$ cat src/rtl/contador_garrafas_pkg.sv
// rtl/contador_garrafas_pkg.sv - shared constants and FSM encodings for the bottle counter
package contador_garrafas_pkg;

  localparam int CONT_W                  = 4;
  localparam int GARRAFAS_POR_DUZIA_DEF  = 12;
  localparam int DEBOUNCE_CYCLES_DEF     = 4;

  typedef logic [1:0] estado_t;

  localparam estado_t LIVRE        = 2'd0;
  localparam estado_t CONFIRMA_ON  = 2'd1;
  localparam estado_t OCUPADO      = 2'd2;
  localparam estado_t CONFIRMA_OFF = 2'd3;

endpackage

$ cat src/rtl/contador_garrafas_filtro_sensor.sv
// rtl/contador_garrafas_filtro_sensor.sv - sensor synchronizer and debounce FSM
// det is a registered one-cycle strobe per accepted bottle arrival.
module filtro_sensor
  import contador_garrafas_pkg::*;
#(
  parameter int DEBOUNCE_CYCLES = DEBOUNCE_CYCLES_DEF
) (
  input  logic clk,
  input  logic reset,
  input  logic sensor_garrafa,
  output logic det
);

  localparam int CW = (DEBOUNCE_CYCLES < 2) ? 1 : $clog2(DEBOUNCE_CYCLES);
  localparam logic [CW-1:0] CNT_UM  = CW'(1);
  localparam logic [CW-1:0] CNT_FIM = CW'(DEBOUNCE_CYCLES - 1);
  localparam bit UM_CICLO = (DEBOUNCE_CYCLES == 1);

  logic          sync1_q, sync2_q;
  estado_t       state_q, state_d;
  logic [CW-1:0] cnt_q, cnt_d;
  logic          det_q, det_d;
  logic          s_sync;
  logic          estavel;

  assign s_sync  = sync2_q;
  assign estavel = UM_CICLO || (cnt_q == CNT_FIM);
  assign det     = det_q;

  always_comb begin
    state_d = state_q;
    cnt_d   = cnt_q;
    det_d   = 1'b0;
    case (state_q)
      LIVRE: begin
        if (s_sync) begin
          state_d = CONFIRMA_ON;
          cnt_d   = CNT_UM;
        end
      end
      CONFIRMA_ON: begin
        if (!s_sync) begin
          state_d = LIVRE;
        end else if (estavel) begin
          state_d = OCUPADO;
          det_d   = 1'b1;
        end else begin
          cnt_d = cnt_q + CNT_UM;
        end
      end
      OCUPADO: begin
        if (!s_sync) begin
          state_d = CONFIRMA_OFF;
          cnt_d   = CNT_UM;
        end
      end
      CONFIRMA_OFF: begin
        // a returning level means the same bottle is still there: no new det
        if (s_sync) begin
          state_d = OCUPADO;
        end else if (estavel) begin
          state_d = LIVRE;
        end else begin
          cnt_d = cnt_q + CNT_UM;
        end
      end
      default: state_d = LIVRE;
    endcase
  end

  always_ff @(posedge clk) begin
    if (reset) begin
      sync1_q <= 1'b0;
      sync2_q <= 1'b0;
      state_q <= LIVRE;
      cnt_q   <= '0;
      det_q   <= 1'b0;
    end else begin
      sync1_q <= sensor_garrafa;
      sync2_q <= sync1_q;
      state_q <= state_d;
      cnt_q   <= cnt_d;
      det_q   <= det_d;
    end
  end

endmodule

$ cat src/rtl/contador_garrafas.sv
// rtl/contador_garrafas.sv - bottle counter modulo one dozen with dozen pulse
// Optional total_garrafas output enabled by GARRAFA_TOTAL_EN.
module contador_garrafas
  import contador_garrafas_pkg::*;
#(
  parameter int GARRAFAS_POR_DUZIA = GARRAFAS_POR_DUZIA_DEF,
  parameter int DEBOUNCE_CYCLES    = DEBOUNCE_CYCLES_DEF
) (
  input  logic              clk,
  input  logic              reset,
  input  logic              start_proc,
  input  logic              esteira_on,
  input  logic              sensor_garrafa,
  output logic [CONT_W-1:0] contagem_garrafas,
  output logic              garrafa_detectada,
  output logic              inc_duzia
`ifdef GARRAFA_TOTAL_EN
  ,
  output logic [15:0]       total_garrafas
`endif
);

  localparam logic [CONT_W-1:0] ULTIMA = CONT_W'(GARRAFAS_POR_DUZIA - 1);

  logic              det;
  logic              conta;
  logic [CONT_W-1:0] cnt_q, cnt_d;
  logic              gd_q, gd_d;
  logic              inc_q, inc_d;

  filtro_sensor #(
    .DEBOUNCE_CYCLES(DEBOUNCE_CYCLES)
  ) u_filtro (
    .clk           (clk),
    .reset         (reset),
    .sensor_garrafa(sensor_garrafa),
    .det           (det)
  );

  // start_proc wins over a simultaneous detection
  assign conta = det && esteira_on && !start_proc;

  always_comb begin
    cnt_d = cnt_q;
    gd_d  = 1'b0;
    inc_d = 1'b0;
    if (start_proc) begin
      cnt_d = '0;
    end else if (conta) begin
      gd_d = 1'b1;
      if (cnt_q == ULTIMA) begin
        cnt_d = '0;
        inc_d = 1'b1;
      end else begin
        cnt_d = cnt_q + CONT_W'(1);
      end
    end
  end

  always_ff @(posedge clk) begin
    if (reset) begin
      cnt_q <= '0;
      gd_q  <= 1'b0;
      inc_q <= 1'b0;
    end else begin
      cnt_q <= cnt_d;
      gd_q  <= gd_d;
      inc_q <= inc_d;
    end
  end

  assign contagem_garrafas = cnt_q;
  assign garrafa_detectada = gd_q;
  assign inc_duzia         = inc_q;

`ifdef GARRAFA_TOTAL_EN
  logic [15:0] total_q, total_d;

  always_comb begin
    total_d = total_q;
    if (conta && (total_q != 16'hFFFF)) begin
      total_d = total_q + 16'd1;
    end
  end

  always_ff @(posedge clk) begin
    if (reset) begin
      total_q <= '0;
    end else begin
      total_q <= total_d;
    end
  end

  assign total_garrafas = total_q;
`endif

endmodule

$ cat config.mk
export PLATFORM = ihp-sg13g2
export DESIGN_NAME = contador_garrafas
export DESIGN_NICKNAME = d
export VERILOG_FILES = /design/src/rtl/contador_garrafas_pkg.sv /design/src/rtl/contador_garrafas_filtro_sensor.sv /design/src/rtl/contador_garrafas.sv
export SDC_FILE = /design/constraint.sdc
export NUM_CORES = 1
export LEC_CHECK = 0
export BUFFER_PORTS_ARGS = -buffer_cell sg13g2_buf_2
export CORE_AREA = 24 24 87 90
export DETAILED_ROUTE_END_ITERATION = 16
export DIE_AREA = 0 0 111 114
export GPL_TIMING_DRIVEN = 0
export PLACE_DENSITY_LB_ADDON = 0.25
export SLEW_MARGIN = 40
export SYNTH_ARGS = -nofsm -noshare
export SYNTH_HDL_FRONTEND = slang
export SYNTH_HIERARCHICAL = 1
export SYNTH_SLANG_ARGS = --single-unit
$ cat constraint.sdc
create_clock -name clk -period 2.1 [get_ports clk]
set_input_delay 0.105 -clock clk [delete_from_list [all_inputs] [get_ports clk]]
set_output_delay 0.105 -clock clk [all_outputs]
set_load 0.05 [all_outputs]
## Word level (Yosys, flattened, before mapping)

Cells that the tools add are included.

- Register bits after elaboration: 13

- Add/subtract/negate cells: 2
- Equal/unequal tests: 11
- Bitwise operators: 3
- Reduce and logical (&&, ||, !) cells: 9
- Multiplexer cells: 16

Operators by type and width:

| cell | count |
|---|---|
| 2-to-1 mux 2 bit | 10 |
| one-hot mux 2 bit (4 select lines) | 2 |
| AND reduction 4 bit | 2 |
| equality test 2 bit (second input constant) | 3 |
| OR reduction 3 bit | 2 |
| adder 4 x 1 -> 4 bit (second input constant) | 1 |
| equality test 4 bit (second input constant) | 1 |
| 2-to-1 mux 4 bit | 1 |
| inequality test 2 x 1 -> 1 bit (second input constant) | 2 |
| inequality test 2 bit (second input constant) | 2 |
| 2-to-1 mux 1 bit | 3 |
| inequality test 3 x 1 -> 1 bit (second input constant) | 1 |
| inequality test 3 bit (second input constant) | 1 |
| NOT 1 bit | 3 |
| adder 2 x 1 -> 2 bit (second input constant) | 1 |
| equality test 2 x 1 -> 1 bit (second input constant) | 1 |
| logical AND 1 bit | 2 |
| logical NOT 2 bit | 1 |
| OR reduction 2 bit | 1 |
| logical NOT 1 bit | 1 |

## Longest topological paths before layout

Gate-level depths: netlist (run 1).

- Word-level depth: 4
- Depth in mapped cells: 3

## Modules after synthesis

The synthesis (run 1) kept the hierarchy.

Modules (own cells, without submodules):

| module | sequential area each (µm²) | cells an instance | area an instance (µm²) | instances |
|---|---|---|---|---|
| filtro_sensor | 342.9 | 26 | 522.5 | 1 |
| contador_garrafas | 293.9 | 25 | 477.2 | 1 |

## Worst setup path after synthesis (run 1)

Ideal clock, no wire load.

- Path type: register to register
- From: register cnt_q[0], in the netlist contagem_garrafas[0]
- To: register cnt_q[3], in the netlist contagem_garrafas[3]
- Clock period less this slack: 959 ps
- Data required time: 1,976 ps
- Stages on the path, launching flop included: 4
- Arrival time: 835 ps
- Library setup time: 124 ps
- Slack: 1,141 ps
- Cell sequence: dfrbpq_1 -> nand4_1 -> or4_1 -> a21oi_1

- Cells in the longest elaborated chain, start to end: 2
- Elaborated cells between the ends (all ways): 3
- Classes of those cells: 1 x add/sub; 1 x eq/ne; 1 x mux

Ends and longest elaborated chain:

| item | RTL line | RTL |
|---|---|---|
| start, declared | contador_garrafas.sv:27 | `logic [CONT_W-1:0] cnt_q, cnt_d;` |
| start signal, assigned | contador_garrafas.sv:66 | `cnt_q <= cnt_d;` |
| adder 4 x 1 -> 4 bit / equality test 4 bit (equally long branches) | contador_garrafas.sv:55, contador_garrafas.sv:51 |  |
| 2-to-1 mux 4 bit (*) | contador_garrafas.sv:51 | `if (cnt_q == ULTIMA) begin` |

Mark *: on every way between the ends. The rest lies on a longest branch, timed or not.
A chain may end at the register's enable or synchronous reset.

## Final worst setup path (run 1)

- From: register cnt_q[1], in the netlist contagem_garrafas[1]
- To: register cnt_q[3], in the netlist contagem_garrafas[3]

The elaborated chain is that of the path after synthesis.

==> results of run 1 <==
-- power breakdown --
| part | switching, uW | internal, uW | total [uW] |
|---|---|---|---|
| clock | 50.4 | 30.2 | 80.8 |
| combinational | 7.65 | 4.40 | 12.1 |
| sequential | 1.49 | 335 | 336 |
-- metrics by stage --
stage / setup WS (ps) / utilization, % / total power, uW
after floorplan: 1140 / - / 349
after global placement: 1230 / 30.8 / 355
after detailed placement: 1230 / 31.0 / 355
after CTS: 1210 / 31.8 / 434
after global routing: 1090 / 31.8 / 445
final: 1210 / 31.8 / 429
-- Yosys cell counts --
library cell and number:
mux2_1 1, nor3_1 4, xor2_1 3, a21oi_1 3, nor2b_1 3, o21ai_1 2
or2_1 1, nand3_1 2, nor2_1 5, xnor2_1 1, nand2_1 3, or4_1 2
dfrbpq_1 13, nand4_1 1, nor4_1 2, tiehi 2, inv_1 3
-- worst reg2reg max path, stage by stage, from the launching register on --
cell and delay, ps:
dfrbpq_1 220, nand4_1 250, or4_1 230, a21oi_1 70
-- logic make-up after synthesis --
kind of cell              share of synthesized area, %
and+or+nand+nor                                   21.1
DFF                                               63.7
AOI/OAI and AO/OA                                 4.54
muxes                                             1.81
other                                             1.45
buffers and inverters                             1.63
xor gates and xnor gates                          5.81
-- sequential cells by signal, summed over array words and instances, names as in the netlist --
| register | cells |
|---|---|
| u_filtro/det | 1 |
| u_filtro/state_q | 2 |
| u_filtro/sync1_q | 1 |
| garrafa_detectada | 1 |
| u_filtro/s_sync | 1 |
| contagem_garrafas | 4 |
| u_filtro/cnt_q | 2 |
| inc_duzia | 1 |
-- cell type report --
cell class | count | area [um^2] | share of cell area, %
clock buffer | 3 | 27.2 | 2.25
clock inverter | 1 | 5.44 | 0.450
inverter | 3 | 16.3 | 1.35
multi-input combinational | 33 | 332 | 27.4
sequential | 13 | 637 | 52.6
tie | 13 | 94.3 | 7.80
timing repair buffer | 11 | 98.0 | 8.10
-- worst max path at each step --
stage                         startpoint                    to  slack (ps)  depth (start not counted)
global route        contagem_garrafas[1]  contagem_garrafas[3]        1090                          3
floorplan           contagem_garrafas[0]  contagem_garrafas[3]        1140                          3
global placement    contagem_garrafas[1]  contagem_garrafas[3]        1230                          3
CTS                 contagem_garrafas[1]  contagem_garrafas[3]        1210                          3
detailed placement  contagem_garrafas[1]  contagem_garrafas[3]        1230                          3
finish              contagem_garrafas[1]  contagem_garrafas[3]        1210                          3
-- metal layers --
layer / part of all wire [%] / up-vias / GRT usage, %
Metal2: 46 / 168 / 3.82
Metal1: - / 222 / -
Metal3: 53 / 2 / 3.61
Metal5: 0 / - / 0
Metal4: 0.34 / 0 / 0
==> results.cfg, run 1 <==
[sta]
tns_ps = 0
finalSetupViolations = 0
fin_crit_sh_pct = 42.4
clock_skew_ps = 3.74
fin_crit_ps = 891
rsz0062_at_grt = no
slew_headroom_pct = 89.8
hold_slack_ps = 62.7
hold_viol = 0
fmax_ghz = 1.12
drv_fanout = 0
finalMaxSlewViolations = 0
tightest_slew_ps = 255

[detailed_routing]
drc = 0
wl_metal2_um = 691
ant_nets = 0
drtPass1Iterations = 4
drtIter0Drc = 19
post_drt_wl_per_cell_um = 19.4
metal4_length_um = 5
vias = 392
wl_mm = 1.49
wl_metal3_um = 793
vias_per_cell = 5.09

[critical_path]
reg2reg_depth = 3
crit_buf_inv = 0
crit_path_start_kind = flop
path_delay_family = simple AND/OR/NAND/NOR gates
crit_arrival_ps = 950
critPathMaxStageDelay_ps = 250
r2r_end = contagem_garrafas[3]
crit_fanout = 5
critPathSlowestCell = nand4_1
critPathRequiredTime_ps = 2160
rr_startpoint = contagem_garrafas[1]
critPathCaptureType = flop
r2r_setup_slack_ps = 1210
path_class = flop to flop
crit_chain = nand4_1, or4_1, a21oi_1

[cells_and_area]
area_growth_pct = 21.1
stdcell_count = 77
most-common-layout-cells = buf_2 (13), dfrbpq_1 (13), tiehi (13), nor2_1 (5)
finalNetCount = 83
drive_gt1_share_pct = 16.9
antenna_cells = 0
num-fill-cells = 251
final_area_um2 = 1210

[die]
io_pins = 11
die_area_um2 = 12700
start_util_pct = 26.3
chipHeight_um = 114
well_tap_count = 0
core_um2 = 3800
die_x_um = 111
rows = 16

[synthesis]
synth_top_cell_area_share_pct = 63.7
yosys-top-cells-area = dfrbpq_1 (64%), xor2_1 (4.4%), nor2_1 (3.6%), nor3_1 (3.6%), or4_1 (2.9%)
synth_cell_types = 17
synth-warning-count = 4
synthesis.area_um2 = 1000
yosys.area.top_type = dfrbpq_1
ys_seq_area_share_pct = 63.7
syn_avg_cell_area_um2 = 19.6
synth-seq-cells = 13
netlist_instances = 51

[run]
drv_cap = 0

[cts]
clkTransAtPathRegs_ps = 80
clockBufferDepth = 2
cts-resized-gates = 0
cts_tree = built
cts-hold-fix-buffers = 0
cts_max_level = 1
cts_made_buffers = 3
root_buffer = buf_2
clkLatencyLatePin_ps = 170
clkSinkCount = 13
cts_setup_buffers = 0

[min_path]
holdPathStages = 2
hold_end = u_filtro/det
min-delay-start = reset
hold_class = primary input to flop

[place]
dp.cells = 73
placed_cell_area_um2 = 1180
hpwl_mm = 1.21
io_buffers = 10
gp_congestion = 0.502

[global_route]
grt.overflow.total = 0
gr-usage-all-layers_pct = 1.86
grt_antenna_before_repair = 0
first_global_vias = 414
grt_max_degree = 9
grt_pass1_wl_mm = 2.48

[outcome]
status = complete, no violations

[pwr]
ir_drop_mv = 0.946
power_density_nw_per_um2 = 354
power.leakage_uw = 0.165
Note: power is estimated with default switching activity, not from simulation.
==> run 2, diff against run 1 <==
clock period = 0.8 ns   (was 2.1 ns; I/O delays follow)
==> run 2 against run 1 <==
  * The flow now finishes with violations (setup timing)
  * Global-route usage decreased by 0.11 points
  * Design area increased by 9.0%
  * Clock skew decreased by 3.4 ps
  * Critical endpoint unchanged
  * Register-to-register slack got worse by 1200 ps
  * Clock power increased to 2.6 times the previous value
  * First-iteration DRC count increased by 26%
==> results.cfg, run 2 (same netlist as run 1, synthesis figures left out) <==
[sta]
hold_viol = 0
slew_headroom_pct = 94.2
rsz0062_at_grt = yes
clock_skew_ps = 0.376
hold_slack_ps = 25.3
tightest_slew_ps = 145
finalMaxSlewViolations = 0
fin_crit_ps = 806
drv_fanout = 0
fmax_ghz = 1.24
finalSetupViolations = 2
fin_crit_sh_pct = 101
setup_slack_ps = -5.86

[detailed_routing]
wl_metal2_um = 778
ant_nets = 0
post_drt_wl_per_cell_um = 18.2
drc = 0
metal4_length_um = 5
vias_per_cell = 4.92
wl_metal3_um = 800
vias = 428
drtIter0Drc = 24
drtPass1Iterations = 2
wl_mm = 1.59

[die]
io_pins = 11
start_util_pct = 26.3
well_tap_count = 0
chipHeight_um = 114
die_area_um2 = 12700
core_um2 = 3800
die_x_um = 111
rows = 16

[cells_and_area]
num-fill-cells = 250
most-common-layout-cells = buf_2 (13), tiehi (13), dfrbpq_1 (10), buf_1 (8), nor2_1 (5)
antenna_cells = 0
drive_gt1_share_pct = 20.7
area_growth_pct = 31.9
stdcell_count = 87
finalNetCount = 93
largest_register_ffs = 4
final_area_um2 = 1320

[cts]
root_buffer = buf_2
clkTransAtPathRegs_ps = 70
cts_made_buffers = 3
cts_tree = built
clkLatencyLatePin_ps = 170
cts_max_level = 1
clkSinkCount = 13
clockBufferDepth = 2

[outcome]
status = complete, but fails checks
violations = setup timing

[min_path]
holdPathStages = 2
min-delay-start = start_proc
hold_class = primary input to flop

[global_route]
gr-usage-all-layers_pct = 1.75
grt.overflow.total = 0
grt_antenna_before_repair = 0
first_global_vias = 415
grt_pass1_wl_mm = 2.40
grt_max_degree = 9

[critical_path]
critPathCaptureType = flop
critPathRequiredTime_ps = 850
path_class = flop to flop
rr_startpoint = contagem_garrafas[0]
crit_fanout = 5
crit_arrival_ps = 860
crit_path_start_kind = flop
cp-startpoint = contagem_garrafas[0]
r2r_setup_slack_ps = -6
reg2reg_depth = 4

[pwr]
power_uw = 1130
ir_drop_mv = 4.34
power.leakage_uw = 0.159
power_density_nw_per_um2 = 858

[run]
drv_cap = 0

[place]
io_buffers = 10
hpwl_mm = 1.17
placed_cell_area_um2 = 1180
gp_congestion = 0.510
dp.cells = 73
run 2: cell count changes in the layout (fill, tap and decap cells not counted):
cell           delta
dlygate4sd3_1     +2
buf_4             +1
a21oi_2           +1
dfrbpq_1          -3
buf_1             +7
dfrbpq_2          +3
a21oi_1           -1
run 2: final timing paths:
check | to
worst max-delay path | contagem_garrafas[3]
worst min register to register | u_filtro/s_sync
worst max register to register | contagem_garrafas[3]
worst min-delay path | inc_duzia
run 2: layout make-up:
cell class                      count  area [um^2]  share of cell area [%]
Multi-Input combinational cell     33          337                    25.6
Clock buffer                        3         27.2                    2.06
Timing Repair Buffer               21          196                    14.9
Clock inverter                      1         5.44                   0.413
Inverter                            3         16.3                    1.24
Tie cell                           13         94.3                    7.15
Sequential cell                    13          642                    48.7
run 2: power breakdown:
part,total (uW),internal [uW],switching (uW)
registers,883,879,3.95
logic,37.4,16.8,20.7
clock network,212,79.3,132
run 2: stage by stage:
stage                     utilization (%)  TNS (ps)  worst slack (ps)
after global placement               30.9      -112             -64.7
after detailed placement             31.1      -113             -60.5
final                                34.7     -7.18             -5.86
after floorplan                         -      -127             -67.7
after CTS                            32.7         0              8.15
after global routing                 34.7     -76.2             -34.1
run 2: metal layers:
| layer | share of wire, % | track usage (%) |
|---|---|---|
| Metal2 | 49 | 3.39 |
| Metal3 | 50 | 3.55 |
| Metal4 | 0.32 | 0 |
| Metal5 | 0 | 0 |
run 2: critical path, cell delays in order (launching register included):
cell and delay (ps):
dfrbpq_2 220, nand4_1 130, buf_4 110, or4_1 160
a21oi_1 70
run 2: timing repair:
action,4_1_cts,5_1_grt
gates resized for setup,0,2
setup endpoints to repair,2,3
endpoints found under the hold margin,1,1
hold buffers,1,1
setup buffers,1,7
pin swaps,1,2
gates cloned,0,0
==> run 3, diff against run 2 <==
SKIP_CTS_REPAIR_TIMING = 1   (was default)
==> run 3 against run 2 <==
  * The run now ends clean
  * Design area decreased by 1.7%
  * Via count decreased by 1.9%
  * Die area unchanged
  * Critical path depth unchanged
  * Sequential share of layout area increased by 0.82 points
  * Setup slack improved by 23 ps
  * Power about the same
  * Global-route usage unchanged
  * Clock skew about the same
  * Critical path type unchanged
  * Largest cell class unchanged
==> results.cfg, run 3 (same netlist as run 1, synthesis figures left out) <==
[min_path]
hold_class = primary input to flop

[cells_and_area]
drive_gt1_share_pct = 21.4
stdcell_count = 84
final_area_um2 = 1300
area_growth_pct = 29.8
finalNetCount = 90
largest_register_ffs = 4
antenna_cells = 0
most-common-layout-cells = buf_2 (13), tiehi (13), dfrbpq_1 (10), nor2_1 (5), buf_1 (5)

[run]
drv_cap = 0

[global_route]
gr-usage-all-layers_pct = 1.75
grt_max_degree = 9
grt_pass1_wl_mm = 2.39
first_global_vias = 410
grt_antenna_before_repair = 0
grt.overflow.total = 0

[die]
rows = 16
die_x_um = 111
io_pins = 11
well_tap_count = 0
core_um2 = 3800
start_util_pct = 26.3
chipHeight_um = 114
die_area_um2 = 12700

[cts]
cts_tree = built
cts_made_buffers = 3
clkLatencyLatePin_ps = 170
clockBufferDepth = 2
clkTransAtPathRegs_ps = 70
clkSinkCount = 13
cts_max_level = 1
root_buffer = buf_2

[sta]
rsz0062_at_grt = yes
hold_slack_ps = 25.6
tns_ps = 0
fmax_ghz = 1.28
fin_crit_ps = 783
hold_viol = 0
slew_headroom_pct = 94.3
finalMaxSlewViolations = 0
tightest_slew_ps = 143
finalSetupViolations = 0
fin_crit_sh_pct = 97.9
drv_fanout = 0
clock_skew_ps = 0.482

[critical_path]
path_delay_family = simple AND/OR/NAND/NOR gates
crit_fanout = 5
path_class = flop to flop
critPathSlowestCell = dfrbpq_2
critPathRequiredTime_ps = 850
crit_arrival_ps = 840
crit_chain = nand4_1, buf_4, or4_1, a21oi_1
critPathMaxStageDelay_ps = 210
crit_path_start_kind = flop
crit_buf_inv = 1
critPathCaptureType = flop

[detailed_routing]
metal4_length_um = 10
wl_metal2_um = 748
drc = 0
wl_metal3_um = 784
drtIter0Drc = 23
wl_mm = 1.54
vias_per_cell = 5.00
vias = 420
post_drt_wl_per_cell_um = 18.4
ant_nets = 0
drtPass1Iterations = 4

[place]
dp.cells = 73
hpwl_mm = 1.17
io_buffers = 10
gp_congestion = 0.510
placed_cell_area_um2 = 1180

[pwr]
power.leakage_uw = 0.160
ir_drop_mv = 4.34
power_density_nw_per_um2 = 873
power_uw = 1130

[outcome]
status = complete, no violations
[run 3: report_power, final]
group | switching, uW | internal, uW | total, uW
logic | 20.7 | 16.8 | 37.5
registers | 3.92 | 879 | 883
clock network | 133 | 79.3 | 212
[run 3: path summary, 6_finish.rpt]
| check | slack, ps | to | from | cells after the start |
|---|---|---|---|---|
| worst max-delay path | 20 | contagem_garrafas[3] | u_filtro/det | 4 |
| worst min-delay path | 30 | inc_duzia | start_proc | 2 |
| worst max register to register | 20 | contagem_garrafas[3] | u_filtro/det | 4 |
| worst min register to register | 270 | u_filtro/s_sync | u_filtro/sync1_q | 1 |
[run 3: area by class of cell]
cell class                 count  area [um^2]
timing repair buffer          18          174
clock inverter                 1         5.44
sequential                    13          642
fill                         254         2510
multi-input combinational     33          337
clock buffer                   3         27.2
tie                           13         94.3
inverter                       3         16.3
[run 3: through the flow]
step | utilization, % | setup WS, ps
2_1_floorplan | - | -67.7
3_3_place_gp | 30.9 | -64.7
3_5_place_dp | 31.1 | -60.5
4_1_cts | 31.9 | -89.6
5_1_grt | 34.1 | -10.9
6_report | 34.1 | 16.8
[run 3: routing by layer]
layer   vias to the layer above  track usage, %  share of wire, %
Metal5                        -               0                 0
Metal4                        0               0              0.65
Metal3                        8            3.58                51
Metal2                      176            3.36                48
Metal1                      236               -                 -
